### config.mk
export PLATFORM = asap7
export DESIGN_NAME = wr_decode_scoreboard
export DESIGN_NICKNAME = d
export VERILOG_FILES = /design/src/rtl/cpu_regs_pkg.sv /design/src/rtl/onehot_decode.sv /design/src/rtl/wr_decode_scoreboard.sv
export SDC_FILE = /design/constraint.sdc
export NUM_CORES = 1
export LEC_CHECK = 0
export BUFFER_PORTS_ARGS = -buffer_cell BUFx4_ASAP7_75t_R
export CORE_MARGIN = 1
export CORE_UTILIZATION = 55
export CORNER = WC
export CTS_CLUSTER_SIZE = 14
export DETAILED_ROUTE_END_ITERATION = 8
export PLACE_DENSITY_LB_ADDON = 0.15
export SLEW_MARGIN = 0
export SYNTH_ARGS = -nofsm -noshare
export SYNTH_HDL_FRONTEND = slang
export SYNTH_SLANG_ARGS = --single-unit
### constraint.sdc
# times in ps, capacitances in fF
create_clock -name clk -period 910 [get_ports clk]
set_input_delay 45.5 -clock clk [delete_from_list [all_inputs] [get_ports clk]]
set_output_delay 45.5 -clock clk [all_outputs]
set_load 10 [all_outputs]
### src/rtl/cpu_regs_pkg.sv
// Shared register-file definitions for the CPU.
// Default register-number width, zero register and register-number type.
package cpu_regs_pkg;

    localparam int ADDR_W   = 5;
    localparam int ZERO_REG = 31;

    typedef logic [ADDR_W-1:0] regnum_t;

endpackage

### src/rtl/onehot_decode.sv
// Generic enable-gated binary to one-hot decoder.
module onehot_decode #(
    parameter int ADDR_W = 5
) (
    input  logic                   en,
    input  logic [ADDR_W-1:0]      sel,
    output logic [2**ADDR_W-1:0]   onehot
);

    always_comb begin
        onehot = '0;
        if (en) onehot[sel] = 1'b1;
    end

endmodule

### src/rtl/wr_decode_scoreboard.sv
// Register-file write decoder plus per-register pending-write counters
// used by decode to detect RAW hazards and throttle issue.
module wr_decode_scoreboard
    import cpu_regs_pkg::*;
#(
    parameter int ADDR_W   = cpu_regs_pkg::ADDR_W,
    parameter int CNT_W    = 2,
    parameter int ZERO_REG = cpu_regs_pkg::ZERO_REG,
    parameter int HAS_ZERO = 1
) (
    input  logic                   clk,
    input  logic                   reset,
    input  logic                   issue_valid,
    input  logic [ADDR_W-1:0]      issue_rd,
    input  logic                   wb_valid,
    input  logic [ADDR_W-1:0]      wb_rd,
    input  logic [ADDR_W-1:0]      rs_a,
    input  logic [ADDR_W-1:0]      rs_b,
    output logic [2**ADDR_W-1:0]   reg_we,
    output logic [2**ADDR_W-1:0]   busy,
    output logic                   hazard_a,
    output logic                   hazard_b,
    output logic                   stall,
    output logic                   issue_block,
    output logic                   err_ovf,
    output logic                   err_unf
);

    localparam int NREG = 2**ADDR_W;
    localparam logic [CNT_W-1:0] CMAX = '1;
    localparam logic [NREG-1:0] ONE = NREG'(1);
    localparam logic [NREG-1:0] ZMASK =
        (HAS_ZERO != 0) ? ~(ONE << ZERO_REG) : '1;

    logic [NREG-1:0][CNT_W-1:0] cnt;
    logic [NREG-1:0] wb_raw;
    logic [NREG-1:0] is_raw;
    logic [NREG-1:0] is_oh;
    logic [NREG-1:0] sat;
    logic [NREG-1:0] empty;
    logic [NREG-1:0] inc;
    logic [NREG-1:0] dec;
    logic            unf_hit;

    onehot_decode #(.ADDR_W(ADDR_W)) u_wb_dec (
        .en     (wb_valid & ~reset),
        .sel    (wb_rd),
        .onehot (wb_raw)
    );

    onehot_decode #(.ADDR_W(ADDR_W)) u_is_dec (
        .en     (issue_valid & ~reset),
        .sel    (issue_rd),
        .onehot (is_raw)
    );

    assign reg_we = wb_raw & ZMASK;
    assign is_oh  = is_raw & ZMASK;
    assign dec    = reg_we;

    always_comb begin
        sat   = '0;
        empty = '0;
        for (int r = 0; r < NREG; r++) begin
            sat[r]   = (cnt[r] == CMAX);
            empty[r] = (cnt[r] == '0);
        end
    end

    // A same-cycle write-back frees the slot, so a saturated issue may proceed
    assign inc         = is_oh & (~sat | dec);
    assign issue_block = |(is_oh & sat & ~dec);
    assign unf_hit     = |(dec & ~inc & empty);

    assign busy     = ~empty;
    assign hazard_a = busy[rs_a];
    assign hazard_b = busy[rs_b];
    assign stall    = hazard_a | hazard_b | issue_block;

    always_ff @(posedge clk) begin
        if (reset) begin
            cnt     <= '0;
            err_ovf <= 1'b0;
            err_unf <= 1'b0;
        end else begin
            for (int r = 0; r < NREG; r++) begin
                if (inc[r] && !dec[r])
                    cnt[r] <= cnt[r] + 1'b1;
                else if (dec[r] && !inc[r] && !empty[r])
                    cnt[r] <= cnt[r] - 1'b1;
            end
            if (issue_block) err_ovf <= 1'b1;
            if (unf_hit)     err_unf <= 1'b1;
        end
    end

endmodule

## Yosys cells after proc, flatten, opt, wreduce, memory -nomap -nowiden

Cells that the tools add are included.

| operators by class | value |
|---|---|
| shifts and indexed selects | 0 |
| bitwise logic cells | 15 |
| muxes and demuxes | 73 |
| div/mod/pow operators | 0 |
| order comparisons | 6 |
| add/subtract/negate cells | 63 |
| $mul | 0 |
| reduce and logical (&&, ||, !) cells | 253 |
| equality and inequality tests | 32 |

Operators by type and width:

| kind | number |
|---|---|
| $mux W2 | 63 |
| $and A31 B32 Y32 | 3 |
| $not A32 Y32 | 3 |
| $logic_and A1 B1 Y1 | 95 |
| $logic_not A1 Y1 | 93 |
| $add A2 B1 Y2 const B | 32 |
| $and A32 B32 Y32 | 2 |
| $eq A2 B2 Y1 const B | 32 |
| $logic_not A2 Y1 | 32 |
| $reduce_or A32 Y1 | 2 |
| $mux W31 | 2 |
| $reduce_bool A2 Y1 | 31 |
| $sub A2 B1 Y2 const B | 31 |
| $not A31 Y32 | 1 |
| $or A32 B31 Y32 | 1 |
| $lt A5 B6 Y1 const B | 4 |
| $bmux W1 S5 | 2 |
| $demux W1 S5 | 2 |
| $ge A5 B1 Y1 const B | 2 |
| $mux W1 | 4 |
| $and A1 B1 Y1 | 2 |
| $or A1 B1 Y1 | 2 |
| $not A1 Y1 | 1 |

| storage, ports and cells | value |
|---|---|
| latch bits | 0 |
| memory bits (writable) | 0 |
| bits in read-only memories | 0 |
| memories | 0 |
| register bits | 66 |
| output and inout port bits | 70 |
| input bits | 24 |
| logic and storage cells | 476 |

## Longest topological paths before layout

Gate-level depths: netlist of run 1.

| depth | value |
|---|---|
| depth after elaboration | 12 |
| mapped depth | 10 |
| depth with buffers taken out | 8 |

## By module

A second synthesis of run 1 with hierarchy kept.

| second synthesis, totals | value |
|---|---|
| cells, all modules | 816 |
| area total of the unflattened synthesis | 87.101 sq um |

Modules (own cells, without submodules):

| module | times used | cells each | area each (sq um) |
|---|---|---|---|
| wr_decode_scoreboard | 1 | 710 | 76.778 |
| onehot_decode | 2 | 53 | 5.161 |

## Worst setup path after synthesis of run 1

Ideal clock, no wire load.

| timing | value |
|---|---|
| path kind | register -> output |
| from | register cnt[0] (netlist name) |
| to | output port stall |
| cell stages (with the launch flop) | 9 |
| arrival time | 578.9 ps |
| buffers on the path | 1 |
| setup slack | 285.6 ps |
| required time | 864.5 ps |
| cells stage by stage | DFFHQNx1 -> BUFx2 -> NAND2x1 -> NOR2x1 -> OA33x2 -> AO21x1 -> AO21x1 -> NAND3x1 -> OR3x1 |

| on the way | value |
|---|---|
| cells in the longest elaborated chain, start to end | 6 |
| elaborated cells on any way between the ends | 12 |

RTL lines:

| element | line | text |
|---|---|---|
| from (decl) | wr_decode_scoreboard.sv:35 | `logic [NREG-1:0][CNT_W-1:0] cnt;` |
| from (signal, indexed assignment) | wr_decode_scoreboard.sv:88 | `cnt[r] <= cnt[r] + 1'b1;` |
| from (signal, indexed assignment) | wr_decode_scoreboard.sv:90 | `cnt[r] <= cnt[r] - 1'b1;` |
| $logic_not A2 Y1 | wr_decode_scoreboard.sv:66 | `empty[r] = (cnt[r] == '0);` |
| $not A32 Y32 | wr_decode_scoreboard.sv:75 | `assign busy = ~empty;` |
| net busy[0] | wr_decode_scoreboard.sv:20 | `output logic [2**ADDR_W-1:0] busy,` |
| $bmux W1 S5 | wr_decode_scoreboard.sv:77 | `assign hazard_b = busy[rs_b];` |
| $mux W1 (implied by the code) | wr_decode_scoreboard.sv:77 |  |
| net hazard_b | wr_decode_scoreboard.sv:22 | `output logic hazard_b,` |
| $or A1 B1 Y1 (2 in series) | wr_decode_scoreboard.sv:78 | `assign stall = hazard_a \| hazard_b \| issue_block;` |
| to (decl) | wr_decode_scoreboard.sv:23 | `output logic stall,` |

The timed path passes the listed nets, and every way through them passes these cells. The select of a mux whose other input is x is not followed.

## Worst setup path in the final report of run 1

| timing | value |
|---|---|
| from | input port reset |
| to | output port stall |

| on the way | value |
|---|---|
| cells in the longest elaborated chain, start to end | 7 |
| elaborated cells on any way between the ends | 10 |

RTL lines:

| element | line | text |
|---|---|---|
| from (decl) | wr_decode_scoreboard.sv:12 | `input logic reset,` |
| $not A1 Y1 (*) | wr_decode_scoreboard.sv:46, wr_decode_scoreboard.sv:52 |  |
| $and A1 B1 Y1 (on tied branches) | wr_decode_scoreboard.sv:52, wr_decode_scoreboard.sv:46 |  |
| $mux W31 | onehot_decode.sv:12 | `if (en) onehot[sel] = 1'b1;` |
| $and A31 B32 Y32 or $not A31 Y32 (tied branches) | wr_decode_scoreboard.sv:72 | `assign issue_block = \|(is_oh & sat & ~dec);` |
| $and A32 B32 Y32 (*) | wr_decode_scoreboard.sv:72 |  |
| $reduce_or A32 Y1 (*) | wr_decode_scoreboard.sv:72 |  |
| $or A1 B1 Y1 (*) | wr_decode_scoreboard.sv:78 |  |

Every way passes the cells marked *; elsewhere a longest branch is shown, timed or not.

==> run_results.csv, run 1 <==
group,metric,value,unit
worst_setup_path,crit_path_cell_trace,"BUFx4 -> INVx2 -> AND3x1 -> AOI211x1 -> AO33x2 -> OR4x1 -> OR4x1 -> OR3x1 -> BUFx4",
detailed_routing,wl_m4,313,um
detailed_routing,wl_m2,840,um
yosys,yosysWarningCount,1,
yosys,synth-compound-area-share,0.381,
pwr,power_density,1570,nW/um^2
die,dieArea,212,um^2
placed_design,place_inst,880,
clock_network,cts_hold_buffers,0,
sta,finalHoldViolCount,0,
detailed_routing,routed-wl-m3,1.13,mm
clock_network,htree_levels,3,
detailed_routing,routed_wl,2.35,mm
sta,slew_violations,0,
worst_setup_path,cp_slowest_stage_delay,123,ps
clock_network,path_clk_slew,34,ps
placed_design,dp_hpwl,1.82,mm
yosys,synth_comb_area_leader,"compound AO/OA/AOI/OAI gates",
placed_design,portBuffers,91,
yosys,yosysUniqueCellTypes,38,
yosys,yosysSeqAreaShare,0.215,
sta,worst_pin_slew,226,ps
yosys,ys_ff_latch,64,
placed_design,pre_cts_ws,166,ps
outcome,status,"finished clean",
detailed_routing,vias,7512,
yosys,syn_inst,769,
detailed_routing,first_pass_iters,4,
sta,finalCriticalPeriod,759,ps
clock_network,root_buffer,"BUFx4",
finish,layout.nets,823,
sta,setup_viol,0,
sta,fin_crit_sh,0.834,
grt,grt_remaining_overflow,0,
detailed_routing,drt-initial-drc-count,222,
worst_setup_path,path_delay_family,"simple AND/OR/NAND/NOR gates",
finish,area_growth,9.33,%
grt,grt_pass1_vias,6581,
finish,finish.utilization,0.610,
pwr,leakagePower,1440,nW
clock_network,cts_buffer_depth,2,
worst_hold_path,worstHoldPathType,"in -> reg",
detailed_routing,via_per_inst,8.40,
yosys,synthXorXnorAreaFrac,0.00369,
clock_network,clock_latency,94,ps
flow_run,drv_cap,0,
detailed_routing,routedWlPerCell,2.63,um
worst_setup_path,critical_path_class,"in -> out",
grt,grt_pass1_wl,3.50,mm
worst_setup_path,critPathCaptureType,"output pin",
grt,grt_max_degree,26,
sta,tns,0,ps
sta,finClkSkew,6.17,ps
worst_setup_path,start_kind,"primary input",
placed_design,gp_congestion,0.613,
worst_setup_path,arrival,713,ps
die,die_h,14.6,um
die,dieWidth,14.6,um
finish,fin_cells,894,
worst_setup_path,critPathRequiredTime,865,ps
grt,grt_util_all_layers,0.132,
yosys,synthAdderAreaFrac,0,
detailed_routing,ant_nets,0,
yosys,synth.avg_cell_area,0.113,um^2
die,row_count,46,
finish,final_cell_mix,"INVx1, BUFx4, AO21x1, DFFHQNx1, OA21x2",
pwr,ir_drop,655,uV
die,core,156,um^2
finish,drive_above_1_share,0.394,
sta,slew-limit-headroom,0.293,
die,num_io_pins,94,
clock_network,postCtsSetupBuffers,0,
clock_network,cts_resized,0,
die,start_util,0.558,
worst_setup_path,worstPathMaxFanout,24,
finish,antenna_cells,0,
clock_network,numCtsBuffers,9,
yosys,synth_area,86.9,um^2
sta,max_freq,1320,MHz
worst_setup_path,slowest_stage,"AND3x1",
clock_network,cts.sinks,64,
worst_setup_path,critPathBufInv,3,
detailed_routing,drc,0,
clock_network,cts_tree,"built",
sta,rsz0062_at_grt,"no",
yosys,synth-simple-area-share,0.277,
sta,setup_ws,151,ps
-- cell type report --
class / instances / area [um^2]
clock buffers: 13 / 1.79
clock inverters: 1 / 0.0729
fillers: 876 / 60.6
inverters: 103 / 4.55
multi-input cells: 523 / 57.5
flip-flops and latches: 64 / 18.7
well taps: 92 / 2.68
tie cells: 2 / 0.0875
repair buffers: 96 / 9.65
-- synthesized netlist by cell type --
library cell | n | share of area
AND2x2 | 45 | 0.045
AND3x1 | 37 | 0.037
AND3x2 | 1 | 0.0012
AND4x1 | 5 | 0.0059
AND4x2 | 1 | 0.0013
AND5x1 | 3 | 0.0040
AND5x2 | 5 | 0.017
AO211x2 | 10 | 0.027
AO21x1 | 71 | 0.071
AO32x1 | 9 | 0.012
AO33x2 | 12 | 0.020
AOI211x1 | 43 | 0.087
AOI21x1 | 5 | 0.0067
BUFx2 | 61 | 0.051
BUFx3 | 13 | 0.013
BUFx4f | 1 | 0.0013
BUFx6f | 3 | 0.0050
DFFHQNx1 | 64 | 0.21
INVx1 | 100 | 0.050
INVx2 | 3 | 0.0020
NAND2x1 | 40 | 0.040
NAND3x1 | 1 | 0.0018
NOR2x1 | 40 | 0.040
NOR3x1 | 3 | 0.0055
NOR3x2 | 1 | 0.0034
OA211x2 | 43 | 0.058
OA21x2 | 53 | 0.062
OA22x2 | 3 | 0.0050
OA33x2 | 5 | 0.0084
OAI21x1 | 9 | 0.012
OAI22x1 | 7 | 0.012
OR2x2 | 22 | 0.022
OR3x1 | 25 | 0.025
OR4x1 | 18 | 0.021
OR5x1 | 4 | 0.0054
TIELOx1 | 1 | 0.00050
XNOR2x2 | 1 | 0.0018
XOR2x2 | 1 | 0.0018
-- per-stage QoR --
| step | power (mW) | hold WS, ps | area (um^2) |
|---|---|---|---|
| after floorplan | 0.0922 | 74.5 | 86.9 |
| after global placement | 0.0974 | 101 | 93.1 |
| after detailed placement | 0.0976 | 102 | 93.1 |
| after CTS | 0.149 | 10.7 | 95.0 |
| after global routing | 0.153 | 8.80 | 95.0 |
| final | 0.149 | 12.5 | 95.0 |
-- report_power, final --
group | switching, mW | total, mW | internal [mW]
Combinational | 0.0171 | 0.0287 | 0.0104
Clock | 0.0245 | 0.0541 | 0.0296
Sequential | 0.000541 | 0.0666 | 0.0659
Total | 0.0422 | 0.149 | 0.106
-- cells by family after synthesis --
logic type	count (synthesis)
AOI/OAI and AO/OA	270
xor gates and xnor gates	2
buffers and inverters	181
DFF	64
other	1
and+or+nand+nor	251
-- final timing paths --
kind            from  cells after the start  endpoint  slack [ps]
min            reset                      2   cnt[46]          12
min reg2reg  err_ovf                      2   err_ovf         103
max            reset                      9     stall         151
max reg2reg  cnt[29]                      5   err_ovf         476
-- flip-flops by register name, indices dropped and copies added, names as in the netlist --
name     count
err_ovf      1
err_unf      1
cnt         62
-- per-layer routing --
layer | up-vias | share of wire | global-route usage
M3 | 605 | 0.48 | 0.266
M7 | - | 0 | 0
M5 | 0 | 0.026 | 0.0308
M1 | 2780 | - | -
M6 | 0 | 0 | 0
M4 | 68 | 0.13 | 0.0409
M2 | 4059 | 0.36 | 0.301
Note: power is estimated with default switching activity, not from simulation.
==> run 2, diff against run 1 <==
--- a/config.mk
+++ b/config.mk
@@ -7,7 +7,7 @@
 export LEC_CHECK = 0
 export BUFFER_PORTS_ARGS = -buffer_cell BUFx4_ASAP7_75t_R
 export CORE_MARGIN = 1
-export CORE_UTILIZATION = 55
+export CORE_UTILIZATION = 54
 export CORNER = WC
 export CTS_CLUSTER_SIZE = 14
 export DETAILED_ROUTE_END_ITERATION = 8
==> constraint.sdc (replaced) <==
# times in ps, capacitances in fF
create_clock -name clk -period 680 [get_ports clk]
set_input_delay 34 -clock clk [delete_from_list [all_inputs] [get_ports clk]]
set_output_delay 34 -clock clk [all_outputs]
set_load 10 [all_outputs]
==> run 2 against run 1 <==
Compared with the run above:
- clock power rose by 7.2%
- count of clock-buffer cells in the layout fell by 4
- die area rose by 1.6%
- cell area rose by 0.21%
- non-clock buffer count rose by 8
- highest routed layer unchanged
==> run_results.csv, run 2 (synthesized netlist as in run 1, its figures left out) <==
group,metric,value,unit
finish,drive_above_1_share,0.401,
sta,finalHoldViolCount,0,
sta,slew-limit-headroom,0.178,
worst_setup_path,critical_path_class,"in -> out",
clock_network,cts_hold_buffers,0,
sta,finalCriticalPeriod,636,ps
clock_network,root_buffer,"BUFx4",
pwr,internal_power,0.125,mW
detailed_routing,via_per_inst,8.31,
outcome,status,"finished clean",
finish,reg_top3,"cnt (62), err_ovf (1), err_unf (1)",
placed_design,portBuffers,91,
clock_network,cts_tree,"built",
pwr,switchingPower,0.0589,mW
sta,fin_crit_sh,0.936,
worst_hold_path,worstHoldPathType,"in -> reg",
flow_run,drv_cap,0,
grt,grt_max_degree,29,
clock_network,cts_buffer_depth,2,
detailed_routing,first_pass_iters,4,
finish,layout.nets,831,
worst_setup_path,critPathRequiredTime,646,ps
clock_network,clock_latency,96,ps
worst_setup_path,arrival,602,ps
sta,setup_viol,0,
finish,largest-register,"cnt",
die,dieWidth,14.7,um
worst_setup_path,slowest_stage,"AND3x1",
die,start_util,0.554,
finish,area_growth,9.57,%
worst_setup_path,worstPathMaxFanout,11,
grt,grt_pass1_vias,6643,
sta,tns,0,ps
finish,largest_reg_flops,62,
detailed_routing,routed_wl,2.32,mm
finish,fillers,890,
clock_network,cts_resized,0,
sta,rsz0062_at_grt,"no",
pwr,clkPwrFrac,0.313,
sta,slew_violations,0,
worst_setup_path,crit_path_cell_trace,"BUFx4 -> INVx2 -> AND3x1 -> AOI211x1 -> AO33x2 -> OR4x1 -> OR4x1 -> OR3x1 -> BUFx4",
grt,grt_remaining_overflow,0,
finish,antenna_cells,0,
die,die_h,14.7,um
grt,grt_util_all_layers,0.130,
pwr,power_density,1940,nW/um^2
worst_setup_path,cp_slowest_stage_delay,93,ps
clock_network,numCtsBuffers,9,
pwr,ir_drop,824,uV
die,core,157,um^2
placed_design,pre_cts_ws,56.5,ps
pwr,combinationalPowerShare,0.206,
clock_network,cts.sinks,64,
worst_setup_path,start_kind,"primary input",
pwr,swShare,0.318,
pwr,p_seq_frac,0.480,
detailed_routing,drt-initial-drc-count,154,
placed_design,gp_congestion,0.607,
detailed_routing,routedWlPerCell,2.56,um
sta,max_freq,1570,MHz
detailed_routing,ant_nets,0,
clock_network,path_clk_slew,35,ps
detailed_routing,vias,7508,
worst_setup_path,critPathCaptureType,"output pin",
die,num_io_pins,94,
die,dieArea,216,um^2
sta,setup_ws,43.9,ps
sta,worst_pin_slew,263,ps
placed_design,dp_hpwl,1.83,mm
finish,final_cell_mix,"INVx1, BUFx4, AO21x1, DFFHQNx1, OA21x2",
clock_network,htree_levels,3,
clock_network,postCtsSetupBuffers,0,
detailed_routing,drc,0,
die,row_count,46,
grt,grt_pass1_wl,3.45,mm
pwr,leakagePower,1440,nW
sta,finClkSkew,6.28,ps
## run 2: final cells by class
cell class,count,area (um^2),share of cell area
multi-input cells,523,57.5,0.604
flip-flops and latches,64,18.7,0.196
repair buffers,104,10.2,0.108
inverters,103,4.55,0.0478
well taps,92,2.68,0.0282
clock buffers,9,0.919,0.00965
clock inverters,7,0.569,0.00597
tie cells,2,0.0875,0.000919
## run 2: critical path: cells and delay by family
kind,cells,cell delay (ps)
simple gates,4,275
compound gates,2,166
buf+inv,3,123
## run 2: stage by stage
| step | hold slack [ps] | power [mW] | cells | utilization | instance area (um^2) |
|---|---|---|---|---|---|
| after global placement | 102 | 0.130 | 888 | 0.597 | 93.7 |
| after global routing | 46.0 | 0.190 | 904 | 0.607 | 95.2 |
| after detailed placement | 101 | 0.130 | 888 | 0.597 | 93.7 |
| after CTS | 43.8 | 0.185 | 904 | 0.607 | 95.2 |
| final | 48.1 | 0.185 | 904 | 0.607 | 95.2 |
| after floorplan | 63.0 | 0.123 | 770 | - | 86.9 |
## run 2: power groups by stage
stage / registers [mW] / clock network (mW) / logic (mW)
finish: 0.0889 / 0.0580 / 0.0382
detailed placement: 0.0925 / 0 / 0.0378
global route: 0.0889 / 0.0619 / 0.0393
floorplan: 0.0922 / 0 / 0.0308
CTS: 0.0889 / 0.0584 / 0.0378
global placement: 0.0925 / 0 / 0.0375
## run 2: metal layers
| metal | vias to the layer above | routed length (um) | GRT usage | part of all wire |
|---|---|---|---|---|
| M1 | 2798 | - | - | - |
| M2 | 4053 | 831 | 0.296 | 0.36 |
| M3 | 592 | 1140 | 0.266 | 0.49 |
| M4 | 65 | 295 | 0.0380 | 0.13 |
| M5 | 0 | 46 | 0.0256 | 0.020 |
| M6 | 0 | 0 | 0 | 0 |
| M7 | - | 0 | 0 | 0 |
## run 2: worst paths after layout
kind                               start       to  slack, ps  depth (start not counted)
worst max-delay path            wb_rd[2]    stall         44                          9
worst min-delay path               reset  cnt[46]         48                          3
worst min register to register   err_ovf  err_ovf        102                          2
worst max register to register   cnt[29]  err_ovf        257                          5
==> run 3, diff against run 2 <==
--- a/config.mk
+++ b/config.mk
@@ -15,4 +15,6 @@
 export SLEW_MARGIN = 0
 export SYNTH_ARGS = -nofsm -noshare
 export SYNTH_HDL_FRONTEND = slang
+export SYNTH_HIERARCHICAL = 1
+export SYNTH_MINIMUM_KEEP_SIZE = 0
 export SYNTH_SLANG_ARGS = --single-unit
==> run 3 against run 2 <==
Compared with the run above:
- sequential share of layout area decreased by 0.081 points
- core utilization increased by 0.25 points
- combinational power decreased by 5%
- count of clock-buffer cells in the layout increased by 5
- global-route usage increased by 0.36 points
- via count increased by 3.6%
==> run_results.csv, run 3 <==
group,metric,value,unit
worst_setup_path,critPathCaptureType,"output pin",
die,dieWidth,14.7,um
worst_setup_path,critPathRequiredTime,646,ps
detailed_routing,via_per_inst,8.18,
clock_network,numCtsBuffers,9,
detailed_routing,wl_m4,320,um
yosys,yosysWarningCount,34,
sta,finalHoldViolCount,0,
finish,final_cell_mix,"BUFx4, INVx1, AND2x2, OR3x1",
clock_network,path_clk_slew,33,ps
sta,fin_crit_sh,0.923,
sta,slew_violations,0,
sta,tns,0,ps
finish,area_growth,9.96,%
finish,reg_top3,"cnt (62), err_ovf (1), err_unf (1)",
detailed_routing,ant_nets,0,
yosys,synth_area,86.9,um^2
die,num_io_pins,94,
yosys,syn_inst,814,
finish,drive_above_1_share,0.353,
worst_setup_path,start_kind,"flip-flop",
grt,grt_remaining_overflow,0,
die,die_h,14.7,um
grt,grt_util_all_layers,0.133,
placed_design,place_inst,936,
detailed_routing,drt-initial-drc-count,228,
clock_network,cts_hold_buffers,0,
worst_setup_path,r2r_slack,293,ps
yosys,synth.avg_cell_area,0.107,um^2
die,row_count,46,
placed_design,gp_congestion,0.611,
placed_design,placed_area,93.7,um^2
worst_setup_path,reg2reg_from,"cnt[35]",
finish,antenna_cells,0,
clock_network,cts_buffer_depth,2,
placed_design,dp_hpwl,1.90,mm
sta,max_freq,1590,MHz
detailed_routing,routed_wl,2.40,mm
worst_setup_path,r2r-end,"err_ovf",
die,core,157,um^2
pwr,leakagePower,1560,nW
finish,final_common_cell,"BUFx4",
placed_design,portBuffers,91,
pwr,power,0.199,mW
clock_network,cts_resized,0,
worst_setup_path,arrival,594,ps
worst_hold_path,worstHoldStart,"reset",
sta,finalCriticalPeriod,628,ps
detailed_routing,routed-wl-m3,1.18,mm
finish,largest-register,"cnt",
outcome,status,"finished clean",
finish,layout.nets,879,
clock_network,cts_tree,"built",
finish,largest_reg_flops,62,
die,dieArea,216,um^2
clock_network,clock_latency,93,ps
worst_setup_path,critical_path_class,"reg -> out",
sta,rsz0062_at_grt,"no",
detailed_routing,routedWlPerCell,2.52,um
clock_network,root_buffer,"BUFx4",
grt,grt_pass1_vias,6781,
clock_network,cts.sinks,64,
grt,grt_pass1_wl,3.54,mm
flow_run,drv_cap,0,
worst_hold_path,worstHoldPathType,"in -> reg",
worst_setup_path,worstPathMaxFanout,8,
sta,worst_pin_slew,236,ps
detailed_routing,wl_m2,814,um
finish,fin_cells,951,
detailed_routing,vias,7780,
detailed_routing,drc,0,
sta,setup_viol,0,
clock_network,postCtsSetupBuffers,0,
finish,stdcell_area,95.6,um^2
sta,slew-limit-headroom,0.263,
clock_network,htree_levels,3,
pwr,ir_drop,965,uV
pwr,power_density,2080,nW/um^2
sta,finClkSkew,6.92,ps
grt,grt_max_degree,60,
detailed_routing,first_pass_iters,4,
die,start_util,0.554,
worst_hold_path,hold_depth,4,
worst_setup_path,reg2reg_depth,5,
worst_hold_path,holdPathEnd,"err_ovf",
[run 3: worst max path at each step]
stage	cells after the start	end	slack [ps]	from
detailed placement	12	stall	88	reset
global route	7	stall	35	cnt[4]
floorplan	11	stall	15	reset
global placement	12	stall	97	reset
finish	7	stall	52	cnt[4]
CTS	7	stall	54	cnt[4]
[run 3: stage by stage]
step | utilization | worst slack (ps) | hold slack [ps]
global route | 0.609 | 34.7 | 32.4
detailed placement | 0.597 | 88.3 | 108
global placement | 0.597 | 97.2 | 109
finish | 0.609 | 52.1 | 37.3
floorplan | - | 14.8 | 96.6
CTS | 0.609 | 53.6 | 32.6
[run 3: where the power goes]
| part | switching [mW] | internal, mW | leakage (nW) |
|---|---|---|---|
| Sequential | 0.000773 | 0.0881 | 161 |
| Clock | 0.0336 | 0.0397 | 33.8 |
| Combinational | 0.0213 | 0.0135 | 1360 |
| Total | 0.0557 | 0.141 | 1560 |
[run 3: worst max-delay path: stages, from the launching register on]
cell      delay, ps
DFFHQNx1        134
NAND2x2          41
OA211x2          59
OR3x1            45
AO33x2           57
AO221x1          52
OR3x2            55
BUFx4            56
[run 3: cell type report]
class | count | area (um^2)
repair buffers | 94 | 9.58
fillers | 899 | 61.4
multi-input cells | 588 | 58.3
inverters | 96 | 4.34
clock buffers | 14 | 1.82
flip-flops and latches | 64 | 18.7
tie cells | 2 | 0.0875
clock inverters | 1 | 0.0729
well taps | 92 | 2.68
[run 3: per-layer routing]
metal  GRT usage  vias to the layer above
M7             0                        -
M6             0                        0
M5        0.0355                        2
M4        0.0385                      100
M3         0.279                      633
M2         0.290                     4143
M1             -                     2902
